==> src/rtl/sa_result_drain.sv <==
// Systolic-array result drain: snapshots the NxN accumulator plane on START and
// streams it row-major over valid/ready. The snapshot lets the array keep running.

// One snapshot word: loads on capture, otherwise holds.
module sa_drain_word #(
  parameter int DW = 16
) (
  input  logic          CLK,
  input  logic          RST,
  input  logic          load,
  input  logic [DW-1:0] d,
  output logic [DW-1:0] q
);
  // Capture register, cleared by reset.
  always_ff @(posedge CLK) begin
    if (RST)       q <= '0;
    else if (load) q <= d;
  end
endmodule

module sa_result_drain #(
  parameter int N  = 4,
  parameter int DW = 16,
  parameter int IW = $clog2(N)
) (
  input  logic              CLK,
  input  logic              RST,
  input  logic              START,
  input  logic [N*N*DW-1:0] C_IN,
  input  logic              CLR_ERR,
  output logic [DW-1:0]     OUT_DATA,
  output logic [IW-1:0]     OUT_ROW,
  output logic [IW-1:0]     OUT_COL,
  output logic              OUT_VALID,
  input  logic              OUT_READY,
  output logic              OUT_LAST,
  output logic              BUSY,
  output logic              DONE,
  output logic              ERR
);
  localparam int NN = N * N;
  localparam int XW = $clog2(NN);

  typedef enum logic [1:0] {S_IDLE, S_STREAM, S_DONE} state_t;

  state_t                 state, state_nxt;
  logic [NN-1:0][DW-1:0]  snap;
  logic [XW-1:0]          idx;   // flat word index, selects the snapshot word
  logic [IW-1:0]          row, col;
  logic                   load, fire, last;

  // Capture only from IDLE; START elsewhere is an error, not a restart.
  assign load = START && (state == S_IDLE);
  assign fire = OUT_VALID && OUT_READY;
  assign last = (idx == XW'(NN - 1));

  genvar g;
  generate
    for (g = 0; g < NN; g++) begin : g_word
      sa_drain_word #(.DW(DW)) u_word (
        .CLK  (CLK),
        .RST  (RST),
        .load (load),
        .d    (C_IN[g*DW +: DW]),
        .q    (snap[g])
      );
    end
  endgenerate

  // State register.
  always_ff @(posedge CLK) begin
    if (RST) state <= S_IDLE;
    else     state <= state_nxt;
  end

  // Next state and stream outputs; outputs are zeroed whenever no beat is offered.
  always_comb begin
    state_nxt = state;
    OUT_VALID = 1'b0;
    BUSY      = 1'b0;
    DONE      = 1'b0;
    unique case (state)
      S_IDLE:   if (load) state_nxt = S_STREAM;
      S_STREAM: begin
        OUT_VALID = 1'b1;
        BUSY      = 1'b1;
        if (fire && last) state_nxt = S_DONE;
      end
      S_DONE: begin
        DONE      = 1'b1;
        state_nxt = S_IDLE;
      end
      default:  state_nxt = S_IDLE;
    endcase
    OUT_DATA = OUT_VALID ? snap[idx] : '0;
    OUT_ROW  = OUT_VALID ? row : '0;
    OUT_COL  = OUT_VALID ? col : '0;
    OUT_LAST = OUT_VALID && last;
  end

  // Beat position; row/col kept alongside the flat index to avoid a divider.
  always_ff @(posedge CLK) begin
    if (RST || load) begin
      idx <= '0;
      row <= '0;
      col <= '0;
    end else if (fire) begin
      if (last) begin
        idx <= '0;
        row <= '0;
        col <= '0;
      end else begin
        idx <= idx + 1'b1;
        if (col == IW'(N - 1)) begin
          col <= '0;
          row <= row + 1'b1;
        end else begin
          col <= col + 1'b1;
        end
      end
    end
  end

  // Sticky error: a set in the same cycle as a clear wins.
  always_ff @(posedge CLK) begin
    if (RST)                              ERR <= 1'b0;
    else if (START && state != S_IDLE)    ERR <= 1'b1;
    else if (CLR_ERR)                     ERR <= 1'b0;
  end
endmodule

==> config.mk <==
export PLATFORM = asap7
export DESIGN_NAME = sa_result_drain
export DESIGN_NICKNAME = d
export VERILOG_FILES = /design/src/rtl/sa_result_drain.sv
export SDC_FILE = /design/constraint.sdc
export NUM_CORES = 1
export LEC_CHECK = 0
export BUFFER_PORTS_ARGS = -buffer_cell BUFx2_ASAP7_75t_R
export CAP_MARGIN = 20
export CORE_ASPECT_RATIO = 0.9
export CORE_MARGIN = 2
export CORE_UTILIZATION = 49
export CORNER = BC
export CTS_BUF_LIST = BUFx16f_ASAP7_75t_R
export DETAILED_ROUTE_END_ITERATION = 6
export PLACE_DENSITY = 0.78
export SLEW_MARGIN = 20
export SYNTH_ARGS = -nofsm -noshare
export SYNTH_HDL_FRONTEND = slang
export SYNTH_SLANG_ARGS = --single-unit
==> constraint.sdc <==
# times in ps, capacitances in fF
create_clock -name CLK -period 230 [get_ports CLK]
set_clock_uncertainty 5 [all_clocks]
set_input_delay 34.5 -clock CLK [delete_from_list [all_inputs] [get_ports CLK]]
set_output_delay 34.5 -clock CLK [all_outputs]
set_load 3 [all_outputs]
==> asap7_excerpts/config.mk <==
# Excerpt of asap7/config.mk
# A value set with ?= is a default, which the design's own settings replace.
export DONT_USE_CELLS          = *x1p*_ASAP7* *xp*_ASAP7*
export DONT_USE_CELLS          += SDF* ICG*
export IO_PLACER_H             ?= M4
export IO_PLACER_V             ?= M5
export PLACE_DENSITY ?= 0.60
export MIN_ROUTING_LAYER       ?= M2
export MIN_CLK_ROUTING_LAYER   ?= M4
export MAX_ROUTING_LAYER       ?= M7
==> asap7_excerpts/tech.lef <==
# Excerpt of asap7/lef/asap7_tech_1x_201209.lef
LAYER M2
  TYPE ROUTING ;
  DIRECTION HORIZONTAL ;
  WIDTH 0.018 ;
  PITCH 0.045 0.036 ;
END M2
LAYER M3
  TYPE ROUTING ;
  DIRECTION VERTICAL ;
  PITCH 0.036 ;
  WIDTH 0.018 ;
END M3
LAYER M4
  TYPE ROUTING ;
  DIRECTION HORIZONTAL ;
  PITCH 0.048 ;
  WIDTH 0.024 ;
END M4
LAYER M5
  TYPE ROUTING ;
  DIRECTION VERTICAL ;
  PITCH 0.048 ;
  WIDTH 0.024 ;
END M5
LAYER M6
  TYPE ROUTING ;
  DIRECTION HORIZONTAL ;
  PITCH 0.064 ;
  WIDTH 0.032 ;
END M6
LAYER M7
  TYPE ROUTING ;
  DIRECTION VERTICAL ;
  PITCH 0.064 ;
  WIDTH 0.032 ;
  TYPE ROUTING ;
  DIRECTION VERTICAL ;
END M7
# Excerpt of asap7/lef/asap7sc7p5t_28_R_1x_220121a.lef
SITE asap7sc7p5t
  CLASS CORE ;
  SIZE 0.054 BY 0.270 ;
END asap7sc7p5t
==> asap7_excerpts/setRC.tcl <==
# Excerpt of asap7/setRC.tcl
# Resistance in kohm and capacitance in fF, per um of wire. Final timing uses extracted values instead.
set_layer_rc -layer M2 -resistance 4.62311E-02 -capacitance 1.84542E-01
set_layer_rc -layer M3 -resistance 3.63251E-02 -capacitance 1.53955E-01
set_layer_rc -layer M4 -resistance 2.03083E-02 -capacitance 1.89434E-01
set_layer_rc -layer M5 -resistance 1.93005E-02 -capacitance 1.71593E-01
set_layer_rc -layer M6 -resistance 1.18619E-02 -capacitance 1.76146E-01
set_layer_rc -layer M7 -resistance 1.25311E-02 -capacitance 1.47030E-01
set_wire_rc -signal -resistance 3.23151E-02 -capacitance 1.73323E-01
set_wire_rc -clock -resistance 5.13971E-02 -capacitance 1.44549E-01
==> asap7_excerpts/cells.lib <==
/* An excerpt, not the whole library; the values are those that the flow read. It holds, for a
   selection of cell families, the type with the most instances after synthesis of the first run. It
   also covers part of the worst setup path after layout of the first run. Some of that path's arcs
   have their delay table, with only the index points near the path's slews and loads. Of an arc's
   conditions, only those that set its delay on the path are kept. Further tables are examples, with
   their first few index points only. Units and nominal conditions, the same in each file, are given
   once. Everything else is left out. */
/* asap7/lib/NLDM/asap7sc7p5t_AO_RVT_FF_nldm_211120.lib.gz */
library (asap7sc7p5t_AO_RVT_FF_nldm_211120) {
  delay_model : table_lookup;
  capacitive_load_unit (1,ff);
  leakage_power_unit : "1pW";
  time_unit : "1ps";
  voltage_unit : "1V";
  input_threshold_pct_fall : 50;
  input_threshold_pct_rise : 50;
  nom_temperature : 0;
  nom_voltage : 0.77;
  output_threshold_pct_fall : 50;
  output_threshold_pct_rise : 50;
  slew_lower_threshold_pct_fall : 10;
  slew_lower_threshold_pct_rise : 10;
  slew_upper_threshold_pct_fall : 90;
  slew_upper_threshold_pct_rise : 90;
  operating_conditions (PVT_0P77V_0C) {
    process : 1;
    temperature : 0;
    voltage : 0.77;
  }
  lu_table_template (delay_template_7x7_x1) {
    variable_1 : input_net_transition;
    variable_2 : total_output_net_capacitance;
  }
  cell (AO21x1_ASAP7_75t_R) {
    area : 0.08748;
    leakage_power () {
      value : 82.0151;
    }
    pin (Y) {
      direction : output;
      function : "(A1 * A2) + (B)";
      max_capacitance : 46.08;
      timing () {
        related_pin : "B";
        timing_sense : positive_unate;
        timing_type : combinational;
        when : "(!A1 * A2)";
        cell_fall (delay_template_7x7_x1) {
          index_1 ("5, 10");
          index_2 ("0.72, 1.44");
          values ( \
            "14.9859, 17.1689", \
            "16.1007, 18.2854" \
          );
        }
      }
    }
    pin (A1) {
      direction : input;
      capacitance : 0.620008;
    }
    pin (A2) {
      direction : input;
      capacitance : 0.634173;
    }
    pin (B) {
      direction : input;
      capacitance : 0.634463;
    }
  }
}
/* asap7/lib/NLDM/asap7sc7p5t_INVBUF_RVT_FF_nldm_220122.lib.gz */
library (asap7sc7p5t_INVBUF_RVT_FF_nldm_211120) {
  lu_table_template (delay_template_7x7_x1) {
    variable_1 : input_net_transition;
    variable_2 : total_output_net_capacitance;
  }
  cell (BUFx10_ASAP7_75t_R) {
    area : 0.20412;
    pin (Y) {
      direction : output;
      function : "A";
      max_capacitance : 368.64;
      timing () {
        related_pin : "A";
        timing_sense : positive_unate;
        timing_type : combinational;
        cell_fall (delay_template_7x7_x1) {
          index_1 ("5, 10, 20");
          index_2 ("11.52, 23.04, 46.08");
          values ( \
            "17.9918, 21.5712, 27.7819", \
            "19.6198, 23.202, 29.4263", \
            "23.0289, 26.5795, 32.8028" \
          );
        }
      }
    }
    pin (A) {
      direction : input;
      capacitance : 1.3354;
    }
  }
  cell (BUFx3_ASAP7_75t_R) {
    area : 0.08748;
    pin (Y) {
      direction : output;
      function : "A";
      max_capacitance : 92.16;
      timing () {
        related_pin : "A";
        timing_sense : positive_unate;
        timing_type : combinational;
        cell_rise (delay_template_7x7_x1) {
          index_1 ("10, 20, 40");
          index_2 ("1.44, 2.88, 5.76");
          values ( \
            "13.1278, 14.7776, 17.6644", \
            "15.8255, 17.495, 20.3944", \
            "19.397, 21.1285, 24.0605" \
          );
        }
        cell_fall (delay_template_7x7_x1) {
          index_1 ("20, 40");
          index_2 ("1.44, 2.88");
          values ( \
            "16.8735, 18.4813", \
            "21.4569, 23.1935" \
          );
        }
      }
    }
    pin (A) {
      direction : input;
      capacitance : 0.693513;
    }
  }
}
/* asap7/lib/NLDM/asap7sc7p5t_OA_RVT_FF_nldm_211120.lib.gz */
library (asap7sc7p5t_OA_RVT_FF_nldm_211120) {
  lu_table_template (delay_template_7x7_x1) {
    variable_1 : input_net_transition;
    variable_2 : total_output_net_capacitance;
  }
  cell (OA211x2_ASAP7_75t_R) {
    area : 0.11664;
    leakage_power () {
      value : 109.87;
    }
    pin (Y) {
      direction : output;
      function : "(A1 * B * C) + (A2 * B * C)";
      max_capacitance : 92.16;
    }
    pin (A1) {
      direction : input;
      capacitance : 0.541166;
    }
    pin (A2) {
      direction : input;
      capacitance : 0.570419;
    }
    pin (B) {
      direction : input;
      capacitance : 0.437017;
    }
    pin (C) {
      direction : input;
      capacitance : 0.447261;
    }
  }
  cell (OAI22x1_ASAP7_75t_R) {
    area : 0.1458;
    pin (Y) {
      direction : output;
      function : "(!A1 * !A2) + (!B1 * !B2)";
      max_capacitance : 46.08;
      timing () {
        related_pin : "A1";
        timing_sense : negative_unate;
        timing_type : combinational;
        when : "(!A2 * B1 * !B2)";
        cell_rise (delay_template_7x7_x1) {
          index_1 ("10, 20, 40");
          index_2 ("1.44, 2.88");
          values ( \
            "10.4851, 14.3524", \
            "12.4475, 16.6244", \
            "15.3655, 20.2324" \
          );
        }
      }
    }
    pin (A1) {
      direction : input;
      capacitance : 1.19764;
    }
    pin (A2) {
      direction : input;
      capacitance : 1.33519;
    }
    pin (B1) {
      direction : input;
      capacitance : 1.10439;
    }
    pin (B2) {
      direction : input;
      capacitance : 1.24926;
    }
  }
}
/* asap7/lib/NLDM/asap7sc7p5t_SIMPLE_RVT_FF_nldm_211120.lib.gz */
library (asap7sc7p5t_SIMPLE_RVT_FF_nldm_250407) {
  lu_table_template (delay_template_7x7) {
    variable_1 : input_net_transition;
    variable_2 : total_output_net_capacitance;
  }
  cell (AND2x2_ASAP7_75t_R) {
    area : 0.08748;
    cell_leakage_power : 91.3895;
    leakage_power () {
      value : 91.3895;
    }
    pin (Y) {
      direction : output;
      function : "(A * B)";
      max_capacitance : 92.16;
      timing () {
        related_pin : "A";
        timing_sense : positive_unate;
        timing_type : combinational;
        cell_fall (delay_template_7x7) {
          index_1 ("20, 40, 80");
          index_2 ("1.44, 2.88");
          values ( \
            "19.8157, 22.0731", \
            "25.0816, 27.4386", \
            "32.54, 35.0937" \
          );
        }
      }
    }
    pin (A) {
      direction : input;
      capacitance : 0.565527;
    }
    pin (B) {
      direction : input;
      capacitance : 0.577011;
    }
  }
  cell (NAND2x1_ASAP7_75t_R) {
    area : 0.08748;
    cell_leakage_power : 73.0228;
    leakage_power () {
      value : 73.0228;
    }
    pin (Y) {
      direction : output;
      function : "(!A) + (!B)";
      max_capacitance : 46.08;
    }
    pin (A) {
      direction : input;
      capacitance : 1.07898;
    }
    pin (B) {
      direction : input;
      capacitance : 1.08055;
    }
  }
}
/* asap7/lib/NLDM/asap7sc7p5t_SEQ_RVT_FF_nldm_220123.lib */
library (asap7sc7p5t_SEQ_RVT_FF_nldm_220123) {
  lu_table_template (delay_template_7x7) {
    variable_1 : input_net_transition;
    variable_2 : total_output_net_capacitance;
  }
  power_lut_template (passive_power_template_7x1) {
    variable_1 : input_transition_time;
  }
  cell (DFFHQNx1_ASAP7_75t_R) {
    area : 0.2916;
    leakage_power () {
      value : 150.698;
    }
    pin (QN) {
      direction : output;
      function : "IQN";
      max_capacitance : 46.08;
    }
    pin (CLK) {
      direction : input;
      capacitance : 0.52201;
      internal_power () {
        when : "(!D * !QN)";
        fall_power (passive_power_template_7x1) {
          index_1 ("5, 10");
          values ( \
            "0.729938, 0.724046" \
          );
        }
      }
    }
    pin (D) {
      direction : input;
      capacitance : 0.62135;
    }
    ff (IQN,IQNN) {
      clocked_on : "CLK";
      next_state : "!D";
    }
  }
  cell (DFFHQNx2_ASAP7_75t_R) {
    area : 0.30618;
    pin (QN) {
      direction : output;
      function : "IQN";
      max_capacitance : 92.16;
      timing () {
        related_pin : "CLK";
        timing_sense : non_unate;
        timing_type : rising_edge;
        cell_fall (delay_template_7x7) {
          index_1 ("10, 20");
          index_2 ("1.44, 2.88, 5.76");
          values ( \
            "41.4538, 45.5373, 52.0612", \
            "44.188, 48.2708, 54.794" \
          );
        }
      }
    }
    pin (CLK) {
      direction : input;
      capacitance : 0.521959;
    }
    pin (D) {
      direction : input;
      capacitance : 0.621553;
    }
    ff (IQN,IQNN) {
      clocked_on : "CLK";
      next_state : "!D";
    }
  }
}
* The excerpt's cells in the synthesized netlist of the first run
** Cells by type
- DFFHQNx1 :: count 267, total area 77.857 µm²
- NAND2x1 :: count 259, total area 22.657 µm²
- OA211x2 :: count 257, total area 29.976 µm²
- AO21x1 :: count 148, total area 12.947 µm²
- AND2x2 :: count 133, total area 11.635 µm²
- BUFx3 :: count 20, total area 1.750 µm²
- OAI22x1 :: count 16, total area 2.333 µm²
- other types (20) :: count 209, total area 20.033 µm²
- all cells :: count 1309, total area 179.188 µm²

* Cell delays on the worst setup path of the routed design of the first run
With extracted wires. A load is pins plus wire; the timer also models wire resistance, so a delay can differ from the table's value at that load.
** Launch
- Path type :: reg2out
- Clock arrival at the launching flip-flop :: 54.3 ps
** Arcs
- DFFHQNx2 :: pins CLK->QN, edges rise->fall, input wire delay 0.0 ps, input slew 13.6 ps, fanout 3, load 3.50 fF, arc delay 47.8 ps, arrival at the output 102.1 ps
- BUFx3 :: pins A->Y, edges fall->fall, input wire delay 0.2 ps, input slew 23.0 ps, fanout 2, load 2.85 fF, arc delay 19.1 ps, arrival at the output 121.3 ps
- BUFx10 :: pins A->Y, edges fall->fall, input wire delay 0.2 ps, input slew 8.7 ps, fanout 33, load 25.61 fF, arc delay 17.9 ps, arrival at the output 139.4 ps
- AND2x2 :: pins A->Y, edges fall->fall, input wire delay 15.2 ps, input slew 50.9 ps, fanout 1, load 0.76 fF, arc delay 26.0 ps, arrival at the output 180.6 ps
- AO21x1 :: pins B->Y, edges fall->fall, input wire delay 0.1 ps, input slew 7.1 ps, fanout 1, load 1.00 fF, arc delay 16.3 ps, arrival at the output 196.9 ps
- AO222x2 :: pins A2->Y, edges fall->fall, input wire delay 0.1 ps, input slew 8.8 ps, fanout 1, load 2.48 fF, arc delay 34.2 ps, arrival at the output 231.2 ps
- OAI22x1 :: pins A1->Y, edges fall->rise, input wire delay 0.5 ps, input slew 14.4 ps, fanout 1, load 1.48 fF, arc delay 11.4 ps, arrival at the output 243.1 ps
- BUFx3 :: pins A->Y, edges rise->rise, input wire delay 0.3 ps, input slew 26.1 ps, fanout 1, load 3.26 fF, arc delay 18.8 ps, arrival at the output 262.2 ps
** End of the path
- Arrival time :: 262.6 ps
- Required time :: 190.5 ps
- Slack :: -72.1 ps

==> results of run 1 <==
-- cell families after synthesis --
kind of cell / count (synthesis)
buffers and inverters: 147
AOI/OAI and AO/OA: 477
and+or+nand+nor: 418
DFF: 267
-- synthesized netlist by cell type --
master	number
AO21x1	148
OR2x2	2
AND5x1	1
NOR3x1	1
OA211x2	257
BUFx6f	2
AO22x1	16
INVx2	2
OR3x1	6
AND3x1	9
AO221x1	16
AND2x2	133
OR4x1	1
BUFx2	99
OAI21x1	3
BUFx3	20
AO222x2	16
INVx1	13
DFFHQNx1	267
AOI21x1	2
NAND2x1	259
OAI22x1	16
NOR2x1	5
OR4x2	1
OA21x2	2
BUFx4f	11
AO32x1	1
-- registers in the layout, summed over array words and instances (netlist names) --
register and flops:
ERR 1, col 2, g_word.u_word.q 256, idx 4, row 2, state 2
-- stage by stage --
| stage | TNS (ps) | total power, mW | hold slack [ps] |
|---|---|---|---|
| 3_3_place_gp | -82.6 | 2.95 | 40.6 |
| 3_5_place_dp | -120 | 2.96 | 41.1 |
| 4_1_cts | -993 | 4.30 | 0.0322 |
| 5_1_grt | -1184 | 4.40 | 0.0507 |
| 6_report | -1105 | 4.32 | 0.129 |
| 2_1_floorplan | 0 | 2.77 | 24.2 |
-- tightest hold or removal path, stage by stage --
cell and delay [ps]:
BUFx2 11, BUFx2 12, OA211x2 21
-- worst max-delay path by stage --
| stage | from | end | cells past startpoint |
|---|---|---|---|
| 2_1_floorplan | idx[0] | OUT_DATA[14] | 8 |
| 3_3_place_gp | idx[0] | OUT_DATA[4] | 7 |
| 3_5_place_dp | idx[0] | OUT_DATA[4] | 7 |
| 4_1_cts | idx[0] | OUT_DATA[11] | 7 |
| 5_1_grt | idx[0] | OUT_DATA[7] | 7 |
| 6_report | idx[0] | OUT_DATA[7] | 7 |
-- power by group --
part	internal (mW)	switching [mW]
clock network	0.623	0.655
logic	0.592	0.406
registers	1.93	0.116
-- what timing repair did --
item                       in CTS  in global routing
gates resized for setup        42                  8
setup endpoints to repair      17                 17
hold endpoints to repair      259                  0
pin swaps                       3                  4
setup buffers                  12                  2
cloned                          3                  1
hold buffers                  261                  0
-- placed cells by master, fill, tap and decap left out, types with 6 or more instances in the layout --
cell and n:
AND3x1 9, OA211x2 257, DFFHQNx1 266, AO221x1 16
BUFx16f 15, BUFx3 59, INVx3 6, AND2x2 127
AND2x4 6, INVx1 12, BUFx2 529, BUFx6f 25
NAND2x1 259, OAI22x1 16, AO222x2 16, AO22x1 16
AO21x1 148
-- per-layer routing --
metal / part of all wire [%] / up-vias / track usage (%)
M1: - / 5668 / -
M2: 36 / 8011 / 26.0
M3: 46 / 1119 / 22.7
M4: 13 / 196 / 3.88
M5: 5.5 / 0 / 3.49
M6: 0 / 0 / 0
M7: 0 / - / 0
-- area by class of cell --
| cell class | count | area, um^2 |
|---|---|---|
| well taps | 132 | 3.85 |
| clock inverters | 9 | 0.977 |
| inverters | 15 | 0.773 |
| repair buffers | 621 | 49.0 |
| multi-input cells | 895 | 90.5 |
| fillers | 1703 | 130 |
| flip-flops and latches | 267 | 77.9 |
| clock buffers | 15 | 4.81 |
==> flow_summary_export.csv, run 1 <==
group,metric,value,unit
finish,final_area,228,um^2
placed_design,place_ws,-11.1,ps
route,m4_length,676,um
sta,setup_violations,17,
status,violations,"negative setup slack",
sta,slew_violations,0,
route,vias_per_cell,7.67,
global_route,grt_max_degree,60,
critical_path,crit_family,"compound AO/OA/AOI/OAI gates",
yosys,synth_top_area_cell,"DFFHQNx1",
yosys,ys_top_cells_by_area,"DFFHQNx1 43%, OA211x2 17%, NAND2x1 13%",
clock_tree,cts_buffers,15,
yosys,yosys.area_share.simple,20.5,%
clock_tree,clockBufferDepth,3,
yosys,synth_nets,1570,
power_and_ir_drop,power_density,19000,mW/mm^2
route,antenna_left,0,
floorplan,pin_count,286,
hold_path,hold_path_depth,3,
yosys,syn_area_per_cell,0.137,um^2
global_route,grt.overflow.total,0,
finish,final_nets,2076,
sta,hold_violations,0,
yosys,synth-seq-cells,267,
sta,rsz0062_at_grt,"true",
critical_path,crit_chain,"BUFx3 -> BUFx10 -> AND2x2 -> AO21x1 -> AO222x2 -> OAI22x1 -> BUFx3",
placed_design,place_inst,1652,
critical_path,ff2ff_path_depth,6,
yosys,synthAdderAreaFrac,0,%
yosys,synth_cells,1309,
clock_tree,worstSkewPairLatency,56,ps
clock_tree,cts_tree,"done",
hold_path,min_to,"g_word[13].u_word.q[7]",
power_and_ir_drop,ir_drop,10500,uV
clock_tree,h-tree-depth,1,
global_route,grt_use_total,11.5,%
placed_design,placed_area,200,um^2
critical_path,path_buf_inv,3,
floorplan,initial_core_util,50.1,%
finish,finalCoreUtilization,63.6,%
route,drtPass1Iterations,6,
critical_path,worstSetupPathType,"reg -> out",
placed_design,gp_congestion,0.602,
placed_design,port_buffers,285,
status,outcome,"finished, violations left",
critical_path,start_kind,"flop",
sta,max_slew.worst_pin.slew,102,ps
route,drt_iter0_drc,537,
floorplan,core,358,um^2
yosys,ys_types,27,
critical_path,rr_startpoint,"state[0]",
critical_path,required,191,ps
route,routed_wl,5370,um
finish,final_layout_size_suffix_gt1_share,58.2,%
sta,finalWorstSetupSlack,-72.1,ps
finish,fin_cells,1954,
critical_path,crit_top_cell,"BUFx3",
clock_tree,path_clk_slew,25,ps
floorplan,design.die.area,535,um^2
hold_path,hold_path_startpoint,"C_IN[215]",
clock_tree,ctsRootBufferMaster,"BUFx16f",
floorplan,fp.dieW,24.2,um
floorplan,die_h,22.1,um
finish,diodes,0,
placed_design,hpwlAfterDp,3890,um
critical_path,cp_max_fo,33,
route,drc,0,
critical_path,regToRegEndpoint,"g_word[10].u_word.q[1]",
yosys,synthXorXnorAreaFrac,0,%
sta,max_freq,3310,MHz
sta,slew_headroom,68.1,%
yosys,netlist_area,179,um^2
run,drv_cap,0,
yosys,yosysWarnings,1,
yosys,synth-seq-area-share,43.4,%
critical_path,worstPathArrival,263,ps
sta,fin_crit_sh,131,%
global_route,grt_pass1_vias,13721,
finish,area_delta_synth_final,27.1,%
route,vias,14994,
yosys,synth_compound_area_share,29.8,%
route,wl_m2,1910,um
sta,layout_min_cycle_time,302,ps
floorplan,num_rows,66,
hold_path,hold_class,"in -> reg",
critical_path,reg2reg_slack,16,ps
critical_path,max_stage_delay,48,ps
route,routedWlPerCell,2.75,um
critical_path,critPathSlowestCell,"DFFHQNx2",
critical_path,end_kind,"primary output",
yosys,synth_top_area_share,43.4,%
global_route,grt_pass1_wl,7860,um
clock_tree,clock_sinks,267,
power_and_ir_drop,p_leak,149,nW
yosys,synth_comb_area_leader,"compound AO/OA/AOI/OAI gates",
route,m3_length,2490,um
No activity file was read; power rests on OpenSTA's default activity.
==> inputs of run 2 (changes only) <==
Settings changed: CTS_BUF_LIST BUFx16f_ASAP7_75t_R to BUFx2_ASAP7_75t_R.
==> flow_summary_export.csv, run 2 (synthesized netlist as in run 1, its figures left out) <==
group,metric,value,unit
status,outcome,"finished, violations left",
status,violations,"negative hold slack, negative setup slack",
finish,final_nets,2618,
critical_path,worstPathArrival,293,ps
route,drtPass1Iterations,4,
sta,max_slew.worst_pin.slew,84.9,ps
critical_path,reg2reg_slack,-5,ps
placed_design,gp_congestion,0.602,
global_route,grt_use_total,12.0,%
finish,finalCoreUtilization,74.1,%
power_and_ir_drop,p_leak,172,nW
clock_tree,ctsRootBufferMaster,"BUFx2",
hold_path,hold_class,"in -> reg",
sta,finalWorstSetupSlack,-103,ps
finish,final_layout_size_suffix_gt1_share,68.2,%
global_route,grt_pass1_wl,8140,um
critical_path,setup.worst_path.end,"OUT_DATA[8]",
placed_design,place_ws,-11.1,ps
sta,max_freq,3010,MHz
sta,setup_violations,34,
route,m4_length,819,um
global_route,grt_pass1_vias,14528,
run,drv_cap,0,
finish,diodes,0,
route,vias,17936,
route,vias_per_cell,7.13,
floorplan,fp.dieW,24.2,um
clock_tree,clockBufferDepth,3,
sta,finalHoldWorstSlack,-1.92,ps
critical_path,end_kind,"primary output",
power_and_ir_drop,power_density,16400,mW/mm^2
global_route,grt_max_degree,60,
clock_tree,cts_tree,"done",
global_route,grt.overflow.total,0,
floorplan,die_h,22.1,um
sta,fin_crit_sh,145,%
route,routed_wl,6320,um
floorplan,core,358,um^2
critical_path,regToRegEndpoint,"g_word[12].u_word.q[0]",
finish,reg_top3,"g_word.u_word.q (256), idx (4)",
sta,slew_headroom,73.5,%
sta,hold_violations,3,
finish,mostFrequentLayoutCell,"BUFx2",
finish,layout_common_cells,"1097 x BUFx2, 266 x DFFHQNx1, 258 x NAND2x1, 257 x OA211x2, 148 x AO21x1",
route,drt_iter0_drc,430,
critical_path,critPathSlowestCell,"DFFHQNx2",
critical_path,cp_max_fo,33,
critical_path,crit_top_cell,"BUFx3",
route,wl_m2,2000,um
sta,finalSetupTns,-1615,ps
route,drc,0,
clock_tree,cts_buffers,46,
hold_path,hold_path_depth,4,
power_and_ir_drop,total_power,4.35,mW
critical_path,start_kind,"flop",
critical_path,rr_startpoint,"state[0]",
critical_path,worstSetupPathType,"reg -> out",
floorplan,initial_core_util,50.1,%
sta,layout_min_cycle_time,333,ps
clock_tree,h-tree-depth,2,
floorplan,num_rows,66,
finish,top_register,"g_word.u_word.q",
placed_design,port_buffers,285,
power_and_ir_drop,ir_drop,5050,uV
route,m3_length,3150,um
clock_tree,path_clk_slew,23,ps
finish,area_delta_synth_final,48.1,%
critical_path,ff2ff_path_depth,8,
floorplan,pin_count,286,
route,antenna_left,0,
sta,slew_violations,0,
clock_tree,clock_sinks,267,
clock_tree,worstSkewPairLatency,75,ps
critical_path,max_stage_delay,50,ps
route,routedWlPerCell,2.51,um
critical_path,required,191,ps
finish,largest_reg_flops,256,
sta,rsz0062_at_grt,"true",
floorplan,design.die.area,535,um^2
critical_path,crit_chain,"BUFx3 -> BUFx10 -> AND2x2 -> AO21x1 -> AO222x2 -> OAI22x1 -> BUFx3",
placed_design,hpwlAfterDp,3890,um
critical_path,setup.worst_path.start,"idx[0]",
==> run 2: cell types whose count changed in the layout (fill, tap and decap cells not counted), moves of 2 or more <==
cell,change
BUFx16f,-15
BUFx3,+3
INVx3,-4
AND2x2,-5
INVx2,+8
BUFx4f,+2
INVx1,-2
BUFx2,+568
BUFx10,+3
AND2x4,+5
==> run 2: worst min-delay path by stage <==
stage | end | slack [ps] | startpoint
3_5_place_dp | state[0] | 41 | RST
5_1_grt | g_word[11].u_word.q[3] | -8 | C_IN[179]
2_1_floorplan | state[0] | 24 | RST
3_3_place_gp | state[0] | 41 | RST
4_1_cts | g_word[8].u_word.q[10] | -28 | C_IN[138]
6_report | g_word[10].u_word.q[12] | -2 | C_IN[172]
==> run 2: what timing repair did <==
| action | in CTS | in global routing |
|---|---|---|
| hold buffers | 350 | 420 |
| pin swaps | 2 | 5 |
| hold endpoints to repair | 260 | 145 |
| setup buffers | 13 | 3 |
| gates resized for setup | 53 | 24 |
| endpoints found under the setup margin | 21 | 52 |
| gates cloned | 3 | 2 |
==> run 2: power breakdown <==
| part | total, mW | internal, mW | switching, mW | leakage [nW] |
|---|---|---|---|---|
| clock network | 1.04 | 0.379 | 0.664 | 3.10 |
| registers | 2.04 | 1.92 | 0.119 | 43.0 |
| logic | 1.27 | 0.780 | 0.486 | 126 |
==> run 2: area by class of cell <==
type | count | area, um^2
Multi-Input combinational cell | 895 | 90.8
Timing Repair Buffer | 1132 | 86.9
Sequential cell | 267 | 77.9
Tap cell | 132 | 3.85
Inverter | 15 | 0.787
Clock buffer | 65 | 4.74
Fill cell | 1563 | 92.5
Clock inverter | 8 | 0.481
==> run 2: worst max-delay path, delay by kind of cell (launching register included) <==
family	cells	cell delay (ps)
flip-flops	1	50
AND/OR/NAND/NOR	1	29
buffers and inverters	3	56
AO/OA/AOI/OAI	3	62
==> run 2: metrics by stage <==
step / cell area (um^2) / instances
finish: 265 / 2514
global route: 265 / 2514
CTS: 234 / 2091
detailed placement: 200 / 1652
global placement: 200 / 1652
floorplan: 179 / 1309
==> run 2: routing by layer <==
layer  vias up  track usage, %  part of all wire [%]
M7           -          0.0848                     0
M3        1451            23.6                    50
M1        6770               -                     -
M2        9429            26.0                    32
M6           0          0.0683                 0.047
M5           2            4.19                   5.4
M4         284            4.68                    13
==> inputs of run 3 (changes only) <==
Settings changed: REMOVE_ABC_BUFFERS set to 1, SETUP_SLACK_MARGIN set to 30.0.
==> flow_summary_export.csv, run 3 (synthesized netlist as in run 1, its figures left out) <==
group,metric,value,unit
finish,fill_cells,1192,
floorplan,num_rows,66,
finish,area_delta_synth_final,59.7,%
power_and_ir_drop,ir_drop,5700,uV
sta,finalHoldWorstSlack,0.367,ps
clock_tree,h-tree-depth,2,
sta,slew_headroom,79.3,%
power_and_ir_drop,swShare,30.0,%
status,violations,"negative setup slack",
critical_path,ff2ff_path_depth,8,
global_route,grt_pass1_vias,14667,
critical_path,cp_num_cells,8,
route,routed_wl,7000,um
finish,mostFrequentLayoutCell,"BUFx2",
critical_path,cp_max_fo,17,
finish,final_layout_size_suffix_gt1_share,74.4,%
clock_tree,clock_sinks,267,
power_and_ir_drop,power_density,15900,mW/mm^2
route,drt_iter0_drc,475,
finish,largest_reg_flops,256,
placed_design,port_buffers,285,
critical_path,required,191,ps
critical_path,critPathSlowestCell,"DFFHQNx2",
status,outcome,"finished, violations left",
power_and_ir_drop,p_seq_share,45.2,%
placed_design,hpwlAfterDp,3270,um
critical_path,worstPathArrival,279,ps
floorplan,die_h,22.1,um
sta,layout_min_cycle_time,318,ps
floorplan,initial_core_util,50.1,%
sta,finalWorstSetupSlack,-88.3,ps
route,vias_per_cell,7.39,
critical_path,end_kind,"primary output",
floorplan,fp.dieW,24.2,um
power_and_ir_drop,p_switching,1.37,mW
critical_path,start_kind,"flop",
sta,hold_violations,0,
power_and_ir_drop,p_leak,195,nW
global_route,grt_use_total,11.5,%
sta,max_slew.worst_pin.slew,66.2,ps
global_route,grt_pass1_wl,7920,um
finish,final_nets,2680,
critical_path,setup.worst_path.start,"idx[0]",
floorplan,pin_count,286,
clock_tree,ctsRootBufferMaster,"BUFx2",
critical_path,reg2reg_slack,10,ps
power_and_ir_drop,p_comb_share,30.9,%
route,vias,19073,
global_route,grt_max_degree,51,
power_and_ir_drop,clock_power_share,23.9,%
clock_tree,cts_buffers,46,
critical_path,max_stage_delay,43,ps
critical_path,setup.worst_path.end,"OUT_DATA[0]",
critical_path,rr_startpoint,"state[1]",
power_and_ir_drop,p_int,3.19,mW
clock_tree,cts_tree,"done",
clock_tree,clockBufferDepth,3,
critical_path,regToRegEndpoint,"g_word[13].u_word.q[13]",
hold_path,hold_class,"in -> reg",
sta,rsz0062_at_grt,"true",
critical_path,crit_family,"buffers and inverters",
route,antenna_left,0,
critical_path,crit_chain,"BUFx6f -> BUFx12f -> BUFx12f -> AND2x2 -> AO21x1 -> AO222x2 -> OAI22x1 -> BUFx3",
route,wl_m2,2060,um
clock_tree,worstSkewPairLatency,74,ps
finish,reg_top3,"g_word.u_word.q (256), idx (4)",
route,drc,0,
power_and_ir_drop,total_power,4.56,mW
finish,layout_common_cells,"1108 x BUFx2, 266 x DFFHQNx1, 257 x OA211x2, 148 x AO21x1, 132 x NAND2x2",
sta,fin_crit_sh,138,%
floorplan,core,358,um^2
clock_tree,path_clk_slew,19,ps
finish,diodes,0,
critical_path,worstSetupPathType,"reg -> out",
floorplan,design.die.area,535,um^2
sta,setup_violations,22,
critical_path,crit_top_cell,"BUFx12f",
critical_path,path_buf_inv,4,
finish,top_register,"g_word.u_word.q",
sta,slew_violations,0,
route,m3_length,3520,um
run,drv_cap,0,
route,routedWlPerCell,2.71,um
sta,max_freq,3140,MHz
route,m4_length,928,um
placed_design,gp_congestion,0.562,
route,drtPass1Iterations,4,
global_route,grt.overflow.total,0,
==> run 3: cell types whose count changed in the layout (fill, tap and decap cells not counted), moves of 4 or more <==
cell	change
BUFx10	-4
BUFx12f	+39
BUFx2	+11
BUFx4f	+4
BUFx6f	+10
NAND2x1	-131
NAND2x2	+131
==> run 3: worst min-delay path by stage <==
stage          startpoint                     end  slack [ps]  cells past startpoint
3_3_place_gp          RST                state[0]          41                      2
3_5_place_dp          RST                state[0]          41                      2
2_1_floorplan         RST                state[0]          24                      1
5_1_grt           C_IN[1]   g_word[0].u_word.q[1]          -8                      4
4_1_cts         C_IN[196]  g_word[12].u_word.q[4]         -30                      2
6_report        C_IN[143]  g_word[8].u_word.q[15]         0.4                      4
==> run 3: metal layers <==
layer  share of wire (%)  global-route usage [%]
M2                    29                    25.2
M6                  0.10                       0
M5                   6.7                    4.29
M7                  0.27                       0
M3                    50                    22.2
M4                    13                    4.47
==> run 3: what timing repair did <==
action                                  in CTS  in global routing
setup buffers                                6                 12
pin swaps                                    6                217
hold endpoints to repair                   260                250
gates cloned                                13                 12
endpoints found under the setup margin     161                 98
resized for setup                           90                240
hold buffers                               355                431
==> run 3: layout make-up <==
class	instances	area [um^2]	share of cell area, %
clock inverters	9	0.569	0.199
clock buffers	68	4.96	1.73
inverters	15	0.816	0.285
repair buffers	1192	99.3	34.7
flip-flops and latches	267	77.9	27.2
multi-input cells	897	98.7	34.5
well taps	132	3.85	1.35
==> run 3: power groups by stage <==
stage / clock network, mW / logic (mW) / registers (mW)
final: 1.09 / 1.41 / 2.06
after global routing: 1.14 / 1.45 / 2.07
after CTS: 1.05 / 1.05 / 2.02
after detailed placement: 0 / 0.859 / 2.08
after global placement: 0 / 0.851 / 2.08
after floorplan: 0 / 1.38 / 2.08
==> run 3: tightest hold or removal path, cell delays in order <==
cell	delay [ps]
BUFx2	11
BUFx2	12
BUFx2	12
OA211x2	21
==> run 3: per-stage QoR <==
| step | setup WS (ps) | std cells | area [um^2] | utilization [%] | TNS [ps] |
|---|---|---|---|---|---|
| after detailed placement | -9.81 | 1674 | 202 | 56.5 | -69.7 |
| after global placement | -7.38 | 1674 | 202 | 56.5 | -50.6 |
| after floorplan | -1153 | 1177 | 169 | - | -305049 |
| final | -88.3 | 2580 | 286 | 79.9 | -1398 |
| after CTS | -86.1 | 2125 | 239 | 66.8 | -1383 |
| after global routing | -101 | 2580 | 286 | 79.9 | -1695 |
